[src/rtl/river_move_gen.sv]
// Autonomous river-crossing player: presents a fixed 7-move solution over valid/ready and
// tracks checker feedback. Optional present-timeout when RIVER_TIMEOUT_EN is defined.
module river_move_gen #(
  parameter int unsigned GAP     = 2,
  parameter int unsigned TIMEOUT = 15
) (
  input  logic       clk,
  input  logic       reset,
  input  logic       start,
  input  logic       alt,
  input  logic       move_ready,
  input  logic       win_i,
  input  logic       lose_i,
  output logic       move_valid,
  output logic [3:0] move,
  output logic [2:0] step,
  output logic       busy,
  output logic       done,
  output logic       fail
);

  typedef enum logic [2:0] {StIdle, StPresent, StCheck, StWait, StDone, StFail} state_e;

  localparam logic [3:0] GapW = 4'(GAP);

  state_e     state_q;
  logic       alt_q;
  logic [3:0] gap_q;
  logic       move_valid_q, busy_q, done_q, fail_q;
  logic [3:0] move_q;
  logic [2:0] step_q;
  logic [2:0] step_nxt;
  logic [3:0] move_nxt;

`ifdef RIVER_TIMEOUT_EN
  localparam logic [7:0] TimeoutW = 8'(TIMEOUT);
  logic [7:0] wait_q;
`else
  logic unused_timeout;
  assign unused_timeout = ^TIMEOUT;
`endif

  // Position vector {farmer, fox, chicken, seed} for a given step of either solution.
  function automatic logic [3:0] move_vec(input logic a, input logic [2:0] s);
    case (s)
      3'd1:    move_vec = 4'b1010;
      3'd2:    move_vec = 4'b0010;
      3'd3:    move_vec = a ? 4'b1011 : 4'b1110;
      3'd4:    move_vec = a ? 4'b0001 : 4'b0100;
      3'd5:    move_vec = 4'b1101;
      3'd6:    move_vec = 4'b0101;
      3'd7:    move_vec = 4'b1111;
      default: move_vec = 4'b0000;
    endcase
  endfunction

  always_comb begin
    step_nxt = step_q + 3'd1;
    move_nxt = move_vec(alt_q, step_nxt);
  end

  always_ff @(posedge clk) begin
    if (reset) begin
      state_q      <= StIdle;
      alt_q        <= 1'b0;
      gap_q        <= 4'd0;
      move_valid_q <= 1'b0;
      move_q       <= 4'd0;
      step_q       <= 3'd0;
      busy_q       <= 1'b0;
      done_q       <= 1'b0;
      fail_q       <= 1'b0;
`ifdef RIVER_TIMEOUT_EN
      wait_q       <= 8'd0;
`endif
    end else begin
      unique case (state_q)
        StIdle, StDone, StFail: begin
          if (start) begin
            state_q      <= StPresent;
            alt_q        <= alt;
            step_q       <= 3'd1;
            move_q       <= move_vec(alt, 3'd1);
            move_valid_q <= 1'b1;
            busy_q       <= 1'b1;
            done_q       <= 1'b0;
            fail_q       <= 1'b0;
`ifdef RIVER_TIMEOUT_EN
            wait_q       <= 8'd0;
`endif
          end
        end
        StPresent: begin
          if (move_ready) begin
            state_q      <= StCheck;
            move_valid_q <= 1'b0;
`ifdef RIVER_TIMEOUT_EN
          end else if (wait_q == TimeoutW - 8'd1) begin
            // Counter reaches TIMEOUT on this edge with no acceptance.
            state_q      <= StFail;
            move_valid_q <= 1'b0;
            busy_q       <= 1'b0;
            fail_q       <= 1'b1;
          end else begin
            wait_q <= wait_q + 8'd1;
`endif
          end
        end
        StCheck: begin
          if (lose_i || (step_q == 3'd7 && !win_i)) begin
            state_q <= StFail;
            busy_q  <= 1'b0;
            fail_q  <= 1'b1;
          end else if (step_q == 3'd7) begin
            state_q <= StDone;
            busy_q  <= 1'b0;
            done_q  <= 1'b1;
          end else if (GapW == 4'd0) begin
            state_q      <= StPresent;
            step_q       <= step_nxt;
            move_q       <= move_nxt;
            move_valid_q <= 1'b1;
`ifdef RIVER_TIMEOUT_EN
            wait_q       <= 8'd0;
`endif
          end else begin
            state_q <= StWait;
            gap_q   <= GapW;
          end
        end
        StWait: begin
          if (gap_q == 4'd1) begin
            state_q      <= StPresent;
            step_q       <= step_nxt;
            move_q       <= move_nxt;
            move_valid_q <= 1'b1;
`ifdef RIVER_TIMEOUT_EN
            wait_q       <= 8'd0;
`endif
          end else begin
            gap_q <= gap_q - 4'd1;
          end
        end
        default: state_q <= StIdle;
      endcase
    end
  end

  assign move_valid = move_valid_q;
  assign move       = move_q;
  assign step       = step_q;
  assign busy       = busy_q;
  assign done       = done_q;
  assign fail       = fail_q;

endmodule
[config.mk]
export PLATFORM = ihp-sg13g2
export DESIGN_NAME = river_move_gen
export DESIGN_NICKNAME = d
export VERILOG_FILES = /design/src/rtl/river_move_gen.sv
export SDC_FILE = /design/constraint.sdc
export NUM_CORES = 1
export LEC_CHECK = 0
export BUFFER_PORTS_ARGS = -buffer_cell sg13g2_buf_2
export CAP_MARGIN = 30
export CORE_MARGIN = 17
export CORE_UTILIZATION = 35
export CTS_CLUSTER_SIZE = 6
export DETAILED_ROUTE_END_ITERATION = 16
export GPL_TIMING_DRIVEN = 0
export PLACE_DENSITY = 0.51
export SLEW_MARGIN = 0
export SYNTH_ARGS = -nofsm -noshare
export SYNTH_HDL_FRONTEND = slang
export SYNTH_SLANG_ARGS = --single-unit
[constraint.sdc]
create_clock -name clk -period 1.3 [get_ports clk]
set_input_delay 0.195 -clock clk [delete_from_list [all_inputs] [get_ports clk]]
set_output_delay 0.195 -clock clk [all_outputs]
set_load 0.1 [all_outputs]
[ihp-sg13g2_excerpts/config.mk]
# Some lines of ihp-sg13g2/config.mk
# The design's config.mk overrides what is set with ?=.
export DONT_USE_CELLS += \
sg13g2_lgcp_1 \
sg13g2_sighold \
sg13g2_slgcp_1 \
sg13g2_dfrbp_2
export IO_PLACER_V ?= Metal2
export IO_PLACER_H ?= Metal3
export CORE_MARGIN ?= 17.5
export PLACE_DENSITY ?= 0.65
export MIN_ROUTING_LAYER    ?= Metal2
export MAX_ROUTING_LAYER    ?= Metal5
[ihp-sg13g2_excerpts/tech.lef]
# Some lines of ihp-sg13g2/lef/sg13g2_tech.lef
LAYER Metal1
  TYPE ROUTING ;
  DIRECTION HORIZONTAL ;
  PITCH 0.42 ;
  WIDTH 0.16 ;
END Metal1
LAYER Metal2
  TYPE ROUTING ;
  DIRECTION VERTICAL ;
  PITCH 0.48 ;
  WIDTH 0.20 ;
END Metal2
LAYER Metal3
  TYPE ROUTING ;
  DIRECTION HORIZONTAL ;
  PITCH 0.42 ;
  WIDTH 0.20 ;
END Metal3
LAYER Metal4
  TYPE ROUTING ;
  DIRECTION VERTICAL ;
  PITCH 0.48 ;
  WIDTH 0.20 ;
END Metal4
LAYER Metal5
  TYPE ROUTING ;
  DIRECTION HORIZONTAL ;
  PITCH 0.42 ;
  WIDTH 0.20 ;
END Metal5
# Some lines of ihp-sg13g2/lef/sg13g2_stdcell.lef
SITE CoreSite
  CLASS CORE ;
  SIZE 0.48 BY 3.78 ;
END CoreSite
[ihp-sg13g2_excerpts/setRC.tcl]
# Some lines of ihp-sg13g2/setRC.tcl
# Resistance in kohm and capacitance in pF, per um of wire. Final timing uses extracted values instead.
set_layer_rc -layer Metal2 -resistance 2.53519E-03 -capacitance 1.69121E-04
set_layer_rc -layer Metal3 -resistance 1.54329E-03 -capacitance 1.82832E-04
set_layer_rc -layer Metal4 -resistance 6.31424E-04 -capacitance 1.66454E-04
set_layer_rc -layer Metal5 -resistance 6.84051E-04 -capacitance 8.57431E-05
set_wire_rc -signal -resistance 2.07259E-03 -capacitance 1.73072E-04
set_wire_rc -clock -resistance 2.48603E-03 -capacitance 1.44812E-04
[ihp-sg13g2_excerpts/cells.lib]
/* Parts of the Liberty data used for synthesis and timing (excerpt, values as in the source). It
   holds, for a selection of cell families, the type with the most total area after synthesis of the
   first run. It also covers part of the worst setup path after synthesis of the first run. Some of
   that path's arcs have their delay table, in full. Further tables are examples, with their first
   few index points only. Other cells, attributes and tables are omitted. */
/* ihp-sg13g2/lib/sg13g2_stdcell_typ_1p20V_25C.lib */
library (sg13g2_stdcell_typ_1p20V_25C) {
  delay_model : table_lookup;
  capacitive_load_unit (1,pf);
  leakage_power_unit : "1pW";
  time_unit : "1ns";
  voltage_unit : "1V";
  nom_temperature : 25;
  nom_voltage : 1.2;
  operating_conditions (sg13g2_stdcell_typ_1p20V_25C) {
    process : 1;
    temperature : 25;
    voltage : 1.2;
  }
  power_lut_template (POWER_7x7ds1) {
    variable_1 : input_transition_time;
    variable_2 : total_output_net_capacitance;
  }
  lu_table_template (TIMING_DELAY_7x7ds1) {
    variable_1 : input_net_transition;
    variable_2 : total_output_net_capacitance;
  }
  power_lut_template (passive_POWER_7x1ds1) {
    variable_1 : input_transition_time;
  }
  cell (sg13g2_a21oi_1) {
    area : 9.072;
    cell_leakage_power : 114.477;
    pin (Y) {
      direction : "output";
      function : "!((A1*A2)+B1)";
      internal_power () {
        related_pin : "B1";
        rise_power (POWER_7x7ds1) {
          index_1 ("0.0186, 0.0966");
          index_2 ("0.001, 0.0234");
          values ( \
            "0.00220478, 0.00264468", \
            "0.00214634, 0.00240001" \
          );
        }
      }
    }
    pin (A1) {
      direction : "input";
      capacitance : 0.00301392;
      rise_capacitance : 0.00298592;
      fall_capacitance : 0.00304192;
    }
    pin (A2) {
      direction : "input";
      capacitance : 0.00304949;
      rise_capacitance : 0.00309582;
      fall_capacitance : 0.00300316;
    }
    pin (B1) {
      direction : "input";
      capacitance : 0.00287829;
      rise_capacitance : 0.0029488;
      fall_capacitance : 0.00280779;
    }
  }
  cell (sg13g2_dfrbpq_1) {
    area : 48.9888;
    cell_leakage_power : 510.516;
    pin (Q) {
      direction : "output";
      function : "IQ";
      timing () {
        related_pin : "CLK";
        timing_sense : non_unate;
        timing_type : rising_edge;
        cell_rise (TIMING_DELAY_7x7ds1) {
          index_1 ("0.0186, 0.0966, 0.174, 0.3294, 0.6408, 1.263, 2.5074");
          index_2 ("0.001, 0.0234, 0.039, 0.0648, 0.108, 0.18, 0.3");
          values ( \
            "0.156312, 0.221556, 0.264872, 0.336742, 0.456284, 0.655461, 0.98727", \
            "0.193883, 0.259702, 0.303134, 0.374646, 0.494267, 0.693571, 1.02603", \
            "0.219552, 0.28525, 0.328671, 0.400172, 0.519756, 0.718981, 1.05283", \
            "0.258003, 0.323679, 0.367198, 0.438686, 0.558207, 0.75734, 1.0894", \
            "0.313349, 0.378983, 0.422406, 0.494019, 0.613563, 0.812697, 1.14462", \
            "0.389671, 0.455303, 0.498808, 0.570266, 0.689911, 0.889149, 1.22102", \
            "0.492522, 0.55849, 0.601935, 0.673454, 0.793027, 0.992345, 1.32417" \
          );
        }
      }
    }
    pin (CLK) {
      direction : "input";
      capacitance : 0.00276968;
      rise_capacitance : 0.00296935;
      fall_capacitance : 0.00253673;
      internal_power () {
        rise_power (passive_POWER_7x1ds1) {
          index_1 ("0.0186, 0.0966, 0.174");
          values ( \
            "0.0110468, 0.0106605, 0.0106869" \
          );
        }
      }
    }
    pin (D) {
      direction : "input";
      capacitance : 0.00141962;
      rise_capacitance : 0.00140953;
      fall_capacitance : 0.00142972;
    }
    pin (RESET_B) {
      direction : "input";
      capacitance : 0.00508666;
      rise_capacitance : 0.00509659;
      fall_capacitance : 0.00507838;
    }
    ff (IQ,IQN) {
      clear : "RESET_B'";
      clocked_on : "CLK";
      next_state : "D";
    }
  }
  cell (sg13g2_nand3_1) {
    area : 9.072;
    pin (Y) {
      direction : "output";
      function : "!(A*B*C)";
      timing () {
        related_pin : "B";
        timing_sense : negative_unate;
        timing_type : combinational;
        cell_fall (TIMING_DELAY_7x7ds1) {
          index_1 ("0.0186, 0.0966, 0.174, 0.3294, 0.6408, 1.263, 2.5074");
          index_2 ("0.001, 0.0234, 0.039, 0.0648, 0.108, 0.18, 0.3");
          values ( \
            "0.0533148, 0.188643, 0.281644, 0.435409, 0.692412, 1.12095, 1.83511", \
            "0.0793009, 0.223065, 0.316535, 0.470481, 0.727995, 1.15692, 1.87092", \
            "0.0964369, 0.254611, 0.349713, 0.504202, 0.761771, 1.19054, 1.9057", \
            "0.119542, 0.308527, 0.411013, 0.569884, 0.82877, 1.25777, 1.97299", \
            "0.151558, 0.395689, 0.514605, 0.689952, 0.960926, 1.39386, 2.10871", \
            "0.19783, 0.52577, 0.675432, 0.886294, 1.19177, 1.65365, 2.38264", \
            "0.268195, 0.709684, 0.911292, 1.18024, 1.55747, 2.09096, 2.88425" \
          );
        }
      }
    }
    pin (A) {
      direction : "input";
      capacitance : 0.00287977;
      rise_capacitance : 0.00291574;
      fall_capacitance : 0.0028438;
    }
    pin (B) {
      direction : "input";
      capacitance : 0.00300949;
      rise_capacitance : 0.00311491;
      fall_capacitance : 0.00290407;
    }
    pin (C) {
      direction : "input";
      capacitance : 0.00297917;
      rise_capacitance : 0.00310025;
      fall_capacitance : 0.00285809;
    }
  }
  cell (sg13g2_nor3_1) {
    area : 9.072;
    cell_leakage_power : 95.0841;
    pin (Y) {
      direction : "output";
      function : "!(A+B+C)";
    }
    pin (A) {
      direction : "input";
      capacitance : 0.00301098;
      rise_capacitance : 0.00297013;
      fall_capacitance : 0.00305182;
    }
    pin (B) {
      direction : "input";
      capacitance : 0.00302226;
      rise_capacitance : 0.00301265;
      fall_capacitance : 0.00303188;
    }
    pin (C) {
      direction : "input";
      capacitance : 0.00289876;
      rise_capacitance : 0.00297618;
      fall_capacitance : 0.00282134;
    }
  }
}
==> Cells and area after synthesis of the first run, for the excerpt's cell types <==
{ "synth_cells_by_type": {"columns": ["cell_type", "count", "total_area_um2"], "rows": [
  ["dfrbpq_1", 18, 881.8],
  ["a21oi_1", 15, 136.1],
  ["nor3_1", 9, 81.6],
  ["nand3_1", 3, 27.2],
  ["other types (23)", 76, 747.4],
  ["all cells", 121, 1874.2]
]} }

==> Cell delays on the worst setup path before layout of the first run <==
Ideal clock, no wire load.
{ "synth_launch": {"path_kind": "reg2reg", "launch_clock_arrival_ns": 0.0000} }
{ "synth_path_arcs": {"columns": ["cell_type", "arc", "edges", "input_slew_ns", "load_cap_pF", "arc_delay_ns"], "rows": [
  ["dfrbpq_1", "CLK->Q", "rise->rise", 0.0000, 0.1170, 0.4722],
  ["nand3_1", "B->Y", "rise->fall", 0.4786, 0.0171, 0.2894],
  ["a21oi_1", "A2->Y", "fall->rise", 0.2339, 0.0092, 0.1666],
  ["a21oi_1", "A1->Y", "rise->fall", 0.1229, 0.0028, 0.0841],
  ["nor3_1", "C->Y", "fall->rise", 0.0945, 0.0014, 0.0830]
]} }
{ "synth_path_end": {"t_arrival_ns": 1.0954, "required_ns": 1.1679, "setup_slack_ns": 0.0726} }

==> impl_metrics.toml, run 1 <==
[status]
outcome = "finished clean"

[run]
cap_violations = 0

[critical_path]
endpoint_kind = "register"
r2r-start = "state_q[2]$_SDFFE_PP0P_"
crit_chain = "nand3b_1 -> buf_4 -> nor3_2 -> buf_8 -> buf_1 -> nand3_1 -> a21oi_1"
crit_required_ps = 1360
worstRegToRegCells = 7
crit_type = "reg2reg"
worstPathMaxFanout = 8
critPathLaunchType = "register"
crit_arrival_ps = 1250
critical-path-max-stage-delay_ps = 220
crit_slowest_cell = "dfrbpq_1"
rrSetupSlack_ps = 110
rr_endpoint = "move[2]$_SDFFE_PP0P_"

[synthesis]
ys_warn_count = 1
synthFlopType = "dfrbpq_1"
yosys-top-cells-count = "dfrbpq_1 (18), a21oi_1 (15), inv_1 (9), nor3_1 (9), o21ai_1 (8)"
synth_area_sq_um = 1870
synth_top_area_share = 0.471
yosysMostFrequentCell = "dfrbpq_1"
ys_ff_latch = 18
seq_area_frac_synth = 0.471
synth_top_cell_by_area = "dfrbpq_1"
synth_area_leaders = "dfrbpq_1 (47%), a21oi_1 (7.3%), nor3_1 (4.4%), o21ai_1 (3.9%), nand2b_1 (2.9%)"
postSynthAreaPerCell_sq_um = 15.5
ys_types = 27
syn_inst = 121

[power_and_ir_drop]
clkPwrFrac = 0.222
combPwrFrac = 0.141
total_power_uw = 1250
switching_share = 0.215
p_int_uw = 979
power.leakage_uw = 0.173
irDropWorstVdd_mv = 7.32
p_seq_frac = 0.637
powerDensity_nw_per_um2 = 549
switchingPower_uw = 268

[sta]
max_freq_mhz = 839
min_period_over_period = 0.917
fin_tns_setup_ps = 0
rsz0062_at_grt = "false"
worstMarginPinSlew_ps = 406
slew_headroom = 0.838
setup_viol = 0
period_minus_slack_ps = 1190
drv_fanout = 0
drv_slew = 0
hold_viol = 0
skew_ps = 3.86

[hold_path]
holdPathEnd = "gap_q[1]$_SDFFE_PP0P_"
hold_class = "in2reg"
min_path_cells = 2
min_from = "reset"

[clock_tree]
max-clock-path-buffers = 2
ctsHtreeMaxLevel = 2
cts_hold_buf = 0
cts_tree = "done"
clkTransAtPathRegs_ps = 40
numCtsBuffers = 5
clk_latency_ps = 190
cts.sinks = 18
cts-root-buf = "buf_4"

[route]
ant_nets = 0
drt_iter0_drc = 38
drc = 0
dr.pass1.iters = 4
wirelength_um = 3530
vias = 923
wl_per_cell_um = 21.1
viasPerCell = 5.53

[final_layout]
antenna_cells = 0
nets = 174
area_growth_pct = 21.2
drive_gt1_frac = 0.186
fin_area_sq_um = 2270
nFillCells = 316
regArea_sq_um = 882
multi_input_area_sq_um = 836

[grt]
grt_first_pass_wirelength_um = 5670
grt_max_degree = 9
globalRouteOverflowTotal = 0
grt_pass1_vias = 960
grtUsageTotal = 0.0473
antenna_found_initial = 0

[floorplan]
ios = 18
rows = 18
taps = 0
coreArea_sq_um = 4930
die_h_um = 107
die_x_um = 107
start_util = 0.380
dieArea_sq_um = 11500

[placed_design]
port_buffers = 16
post_dp_cell_area_sq_um = 2180
place_hpwl_um = 2700
place_congestion = 0.455
## worst max path at each step
| stage | startpoint | cells past startpoint | slack, ps | endpoint |
|---|---|---|---|---|
| 6_report | state_q[2]$_SDFFE_PP0P_ | 7 | 110 | move[2]$_SDFFE_PP0P_ |
| 4_1_cts | state_q[0]$_SDFFE_PP0P_ | 6 | 90 | gap_q[1]$_SDFFE_PP0P_ |
| 2_1_floorplan | step[2]$_SDFFE_PP0P_ | 4 | 70 | fail$_SDFFE_PP0P_ |
| 5_1_grt | state_q[2]$_SDFFE_PP0P_ | 7 | 20 | move[2]$_SDFFE_PP0P_ |
| 3_5_place_dp | state_q[2]$_SDFFE_PP0P_ | 7 | 140 | move[2]$_SDFFE_PP0P_ |
| 3_3_place_gp | state_q[0]$_SDFFE_PP0P_ | 5 | 260 | gap_q[2]$_SDFFE_PP0P_ |
## registers in the layout, summed over array words and instances (netlist names)
name        count
gap_q           4
move            4
state_q         3
step            2
alt_q           1
busy            1
done            1
fail            1
move_valid      1
## routing by layer
metal   wire [um]  part of all wire  GRT usage  vias to the layer above
Metal2       1920              0.54      0.117                      403
Metal4         48             0.014          0                        0
Metal5          0                 0          0                        -
Metal1          -                 -          -                      509
Metal3       1570              0.44     0.0769                       11
## cells in the final DEF (no fill, tap or decap)
cell type  synthesis  final
or3_2              1      1
dfrbpq_1          18     18
and2_1             4      4
or2_1              1      1
o21ai_1            8      8
nor2b_1            4      4
inv_1              9     11
buf_4              2      7
a22oi_1            3      3
buf_2              1     18
a21o_1             4      4
or3_1              2      2
buf_1              2      7
a21oi_1           15     15
nand3b_1           3      3
nand2b_1           6      6
nor2_1             7      7
a221oi_1           2      2
or2_2              1      1
and3_1             2      2
nor3_2             2      2
nand2_1            7      7
tiehi              1     18
nor4_1             2      2
nor3_1             9      9
buf_8              2      2
nand3_1            3      3
## critical path: cells and delay by family (launching register included)
family	cells	cell delay, ps
AOI/OAI and AO/OA	1	80
buffers and inverters	3	370
DFF	1	220
and+or+nand+nor	3	370
## kinds of logic after synthesis
group	count (synthesis)	synth area share
AND/OR/NAND/NOR	54	0.275
other	1	0.00387
AO/OA/AOI/OAI	32	0.171
buffers and inverters	16	0.0794
flip-flops	18	0.471
## power groups by stage
| stage | Sequential (uW) | Clock [uW] | Combinational, uW |
|---|---|---|---|
| global route | 797 | 306 | 193 |
| finish | 794 | 277 | 175 |
| detailed placement | 803 | 0 | 175 |
| CTS | 795 | 286 | 177 |
| floorplan | 845 | 0 | 87.8 |
| global placement | 803 | 0 | 172 |
## timing repair
action                                  4_1_cts  5_1_grt
setup buffers                                 0        1
resized for setup                             0        0
endpoints found under the setup margin        0        2
## layout make-up
class	count	area share
multi-input combinational	86	0.368
buffer	7	0.0439
clock inverter	2	0.00479
sequential	18	0.388
tie	18	0.0575
inverter	9	0.0216
timing repair buffer	22	0.0839
clock buffer	5	0.0319
## through the flow
stage | cells | hold WS (ps) | utilization | worst slack (ps)
after global placement | 154 | 283 | 0.435 | 259
after detailed placement | 159 | 282 | 0.442 | 136
after floorplan | 138 | 288 | - | 72.6
after global routing | 167 | 140 | 0.461 | 16.0
final | 167 | 149 | 0.461 | 107
after CTS | 166 | 142 | 0.459 | 92.2
Power figures use the tool's default switching activity.
==> run 2: changes to the inputs <==
--- a/config.mk
+++ b/config.mk
@@ -7,12 +7,12 @@
 export LEC_CHECK = 0
 export BUFFER_PORTS_ARGS = -buffer_cell sg13g2_buf_2
 export CAP_MARGIN = 30
-export CORE_MARGIN = 17
-export CORE_UTILIZATION = 35
+export CORE_AREA = 17 17 80 83
 export CTS_CLUSTER_SIZE = 6
 export DETAILED_ROUTE_END_ITERATION = 16
+export DIE_AREA = 0 0 97 100
 export GPL_TIMING_DRIVEN = 0
-export PLACE_DENSITY = 0.51
+export PLACE_DENSITY = 0.67
 export SLEW_MARGIN = 0
 export SYNTH_ARGS = -nofsm -noshare
 export SYNTH_HDL_FRONTEND = slang
==> run 2 against run 1 <==
Worst hold slack improved by 29 ps. Critical endpoint unchanged. Largest power group unchanged. Critical path type unchanged. First-iteration DRC count increased by 82%. Count of clock-buffer cells in the layout unchanged.
==> impl_metrics.toml, run 2 (synthesis results as in run 1) <==
[floorplan]
ios = 18
die_x_um = 97
die_h_um = 100
rows = 16
coreArea_sq_um = 3770
dieArea_sq_um = 9700
taps = 0
start_util = 0.497

[clock_tree]
numCtsBuffers = 5
clkTransAtPathRegs_ps = 60
max-clock-path-buffers = 2
cts.sinks = 18
ctsHtreeMaxLevel = 2
cts_tree = "done"
cts-root-buf = "buf_2"
clk_latency_ps = 200
cts_hold_buf = 0

[sta]
min_period_over_period = 0.908
drv_fanout = 0
fin_hold_ws_ps = 178
layout_setup_ws_ps = 120
fin_tns_setup_ps = 0
rsz0062_at_grt = "false"
slew_headroom = 0.843
period_minus_slack_ps = 1180
skew_ps = 9.45
worstMarginPinSlew_ps = 395
hold_viol = 0
setup_viol = 0
max_freq_mhz = 847
drv_slew = 0

[critical_path]
r2r-start = "state_q[1]$_SDFFE_PP0P_"
crit_path_frequent_cell = "buf_8"
crit_chain = "buf_8 -> buf_4 -> nand3b_1 -> buf_4 -> nor3_2 -> buf_8 -> buf_8 -> nand3_1 -> a21oi_1"
rr_endpoint = "move[2]$_SDFFE_PP0P_"
crit_required_ps = 1370
crit_slowest_cell = "dfrbpq_2"
crit_type = "reg2reg"
endpoint_kind = "register"
rrSetupSlack_ps = 120
critical-path-max-stage-delay_ps = 200
cp_top_family = "buffers and inverters"
worstRegToRegCells = 9
crit_buf_inv = 5
critPathLaunchType = "register"
crit_start = "state_q[1]$_SDFFE_PP0P_"
crit_arrival_ps = 1250
worstPathMaxFanout = 8

[final_layout]
final_cell_mix = "buf_2 (22), tiehi (18), dfrbpq_1 (17)"
drive_gt1_frac = 0.196
antenna_cells = 0
final_common_cell = "buf_2"
area_growth_pct = 21.4
fin_area_sq_um = 2280
nets = 175

[route]
wirelength_um = 3470
vias = 931
drt_iter0_drc = 69
ant_nets = 0
viasPerCell = 5.54
wl_per_cell_um = 20.7
drc = 0
dr.pass1.iters = 4

[power_and_ir_drop]
powerDensity_nw_per_um2 = 515
irDropWorstVdd_mv = 3.34
total_power_uw = 1170
power.leakage_uw = 0.0990

[placed_design]
place_congestion = 0.474
post_dp_cell_area_sq_um = 2180
dpl_worst_slack_ps = -52.3
place_hpwl_um = 2630
port_buffers = 16

[grt]
grtUsageTotal = 0.0578
grt_first_pass_wirelength_um = 5810
antenna_found_initial = 0
grt_pass1_vias = 947
grt_max_degree = 9
globalRouteOverflowTotal = 0

[hold_path]
min_path_cells = 3
holdPathEnd = "alt_q$_SDFFE_PP0P_"
min_from = "alt"
hold_class = "in2reg"

[status]
outcome = "finished clean"

[run]
cap_violations = 0
-- run 2: cell types whose count changed in the layout (fill, tap and decap cells not counted) --
cell      change
buf_2         +4
buf_4         -4
buf_8         +1
dfrbpq_1      -1
dfrbpq_2      +1
-- run 2: worst max-delay path by stage --
stage,to,depth (start not counted)
after floorplan,fail$_SDFFE_PP0P_,4
after global placement,fail$_SDFFE_PP0P_,4
after detailed placement,move[2]$_SDFFE_PP0P_,9
after CTS,move[2]$_SDFFE_PP0P_,9
after global routing,move[2]$_SDFFE_PP0P_,9
final,move[2]$_SDFFE_PP0P_,9
-- run 2: area by class of cell --
class | instances | area, sq um
Buffer | 7 | 99.8
Clock buffer | 5 | 45.4
Clock inverter | 2 | 10.9
Fill cell | 232 | 1500
Inverter | 9 | 49.0
Multi-Input combinational cell | 86 | 836
Sequential cell | 18 | 884
Tie cell | 18 | 131
Timing Repair Buffer | 23 | 220
-- run 2: timing repair --
item                                    in CTS  in global routing
pin swaps                                    0                  3
setup buffers                                0                  2
endpoints found under the setup margin       5                  5
resized for setup                            2                  4
-- run 2: power by group --
part           switching (uW)  internal [uW]  total, uW
clock                     123           81.0        204
combinational             122           53.5        175
sequential               14.2            778        792
total                     259            912       1170
-- run 2: worst register-to-register path, stage delays in order (launching register included) --
cell      delay [ps]
dfrbpq_2         200
buf_8             70
buf_4            100
nand3b_1          90
buf_4            100
nor3_2           150
buf_8            120
buf_8             70
nand3_1           90
a21oi_1           90
-- run 2: per-stage QoR --
stage	utilization	cells
2_1_floorplan	-	138
3_3_place_gp	0.568	154
3_5_place_dp	0.577	159
4_1_cts	0.593	166
5_1_grt	0.603	168
6_report	0.603	168
-- run 2: per-layer routing --
| layer | global-route usage | wire length [um] | part of all wire | vias up |
|---|---|---|---|---|
| Metal1 | - | - | - | 506 |
| Metal2 | 0.162 | 2010 | 0.58 | 412 |
| Metal3 | 0.0813 | 1420 | 0.41 | 13 |
| Metal4 | 0 | 40 | 0.012 | 0 |
| Metal5 | 0 | 0 | 0 | - |
==> run 3: changes to the inputs <==
--- a/config.mk
+++ b/config.mk
@@ -5,9 +5,10 @@
 export SDC_FILE = /design/constraint.sdc
 export NUM_CORES = 1
 export LEC_CHECK = 0
-export BUFFER_PORTS_ARGS = -buffer_cell sg13g2_buf_2
+export BUFFER_PORTS_ARGS = -buffer_cell sg13g2_buf_1
 export CAP_MARGIN = 30
 export CORE_AREA = 17 17 80 83
+export CTS_CLUSTER_DIAMETER = 150
 export CTS_CLUSTER_SIZE = 6
 export DETAILED_ROUTE_END_ITERATION = 16
 export DIE_AREA = 0 0 97 100
==> run 3 against run 2 <==
Clock power rose by 2%. Via count rose by 4.5%. Non-clock buffer count rose by 1. Largest cell class unchanged. Highest routed layer unchanged.
==> impl_metrics.toml, run 3 (synthesis results as in run 1) <==
[status]
outcome = "finished clean"

[grt]
globalRouteOverflowTotal = 0
grt_max_degree = 9
grt_first_pass_wirelength_um = 5930
grtUsageTotal = 0.0588
grt_pass1_vias = 987
antenna_found_initial = 0

[route]
ant_nets = 0
drt_iter0_drc = 34
dr.pass1.iters = 4
viasPerCell = 5.76
wl_per_cell_um = 21.3
wirelength_um = 3610
drc = 0
vias = 973

[final_layout]
drive_gt1_frac = 0.0947
final_common_cell = "buf_1"
antenna_cells = 0
nets = 176
final_cell_mix = "buf_1 (24), dfrbpq_1 (18), tiehi (18)"
final_core_util = 0.597
area_growth_pct = 20.1

[critical_path]
cp_top_family = "buffers and inverters"
crit_type = "reg2reg"
r2r-start = "state_q[1]$_SDFFE_PP0P_"
crit_chain = "buf_8 -> buf_4 -> nand3b_1 -> buf_4 -> nor3_2 -> buf_8 -> buf_8 -> nand3_1 -> a21oi_1"
rrSetupSlack_ps = 90
worstRegToRegCells = 9
crit_required_ps = 1380
rr_endpoint = "move[2]$_SDFFE_PP0P_"
critPathLaunchType = "register"
worstPathMaxFanout = 8
crit_slowest_cell = "dfrbpq_1"
critical-path-max-stage-delay_ps = 200
crit_path_frequent_cell = "buf_8"
crit_arrival_ps = 1290
crit_start = "state_q[1]$_SDFFE_PP0P_"
crit_buf_inv = 5
endpoint_kind = "register"

[floorplan]
die_x_um = 97
ios = 18
start_util = 0.497
coreArea_sq_um = 3770
rows = 16
die_h_um = 100
dieArea_sq_um = 9700
taps = 0

[sta]
hold_viol = 0
worstMarginPinSlew_ps = 431
period_minus_slack_ps = 1210
drv_slew = 0
layout_setup_ws_ps = 88.2
slew_headroom = 0.828
max_freq_mhz = 825
skew_ps = 7.70
min_period_over_period = 0.932
drv_fanout = 0
setup_viol = 0

[clock_tree]
max-clock-path-buffers = 2
clk_latency_ps = 200
numCtsBuffers = 5
clkTransAtPathRegs_ps = 60
cts_tree = "done"
cts_hold_buf = 0
cts-root-buf = "buf_2"
cts.sinks = 18
ctsHtreeMaxLevel = 2

[power_and_ir_drop]
power.leakage_uw = 0.101
total_power_uw = 1170
powerDensity_nw_per_um2 = 520
irDropWorstVdd_mv = 3.61

[hold_path]
min_path_cells = 3
hold_class = "in2reg"
holdPathEnd = "alt_q$_SDFFE_PP0P_"
min_from = "alt"

[run]
cap_violations = 0

[placed_design]
port_buffers = 16
place_hpwl_um = 2690
place_congestion = 0.474
dpl_worst_slack_ps = -38.2
-- run 3: timing repair --
item                                    4_1_cts  5_1_grt
resized for setup                             2        3
pin swaps                                     0        3
hold endpoints to repair                      0        0
setup buffers                                 0        3
endpoints found under the setup margin        5        5
-- run 3: worst max-delay path by stage --
stage / end / slack, ps / cells after the start
floorplan: fail$_SDFFE_PP0P_ / 70 / 4
global placement: fail$_SDFFE_PP0P_ / 290 / 4
detailed placement: move[2]$_SDFFE_PP0P_ / -40 / 9
CTS: move[2]$_SDFFE_PP0P_ / 40 / 9
global route: move[2]$_SDFFE_PP0P_ / -30 / 9
finish: move[2]$_SDFFE_PP0P_ / 90 / 9
-- run 3: metrics by stage --
stage          instances  setup TNS [ps]  hold slack, ps  cell area [sq um]
2_1_floorplan        138               0             288               2000
3_3_place_gp         154               0             280               2110
3_5_place_dp         159           -45.6             284               2150
4_1_cts              166               0             157               2210
5_1_grt              169           -32.4             158               2250
6_report             169               0             161               2250
-- run 3: metal layers --
layer,track usage,routed length (um),up-vias
Metal2,0.159,2000,435
Metal1,-,-,507
Metal3,0.0874,1470,31
Metal5,0,0,-
Metal4,0,141,0
-- run 3: cell type report --
class	count	area [sq um]
plain buffers	7	99.8
flip-flops and latches	18	882
clock buffers	5	45.4
clock inverters	2	10.9
inverters	9	49.0
tie cells	18	131
multi-input cells	86	836
repair buffers	24	198
fillers	226	1520
-- run 3: power breakdown --
group	internal [uW]	total, uW	switching [uW]
Sequential	777	792	14.6
Clock	81.1	209	128
Combinational	48.2	170	122
Total	906	1170	264
-- run 3: worst register-to-register path, stage delays in order, from the launching register on --
cell and delay [ps]:
dfrbpq_1 200, buf_8 80, buf_4 100, nand3b_1 100
buf_4 100, nor3_2 150, buf_8 120, buf_8 70
nand3_1 80, a21oi_1 90
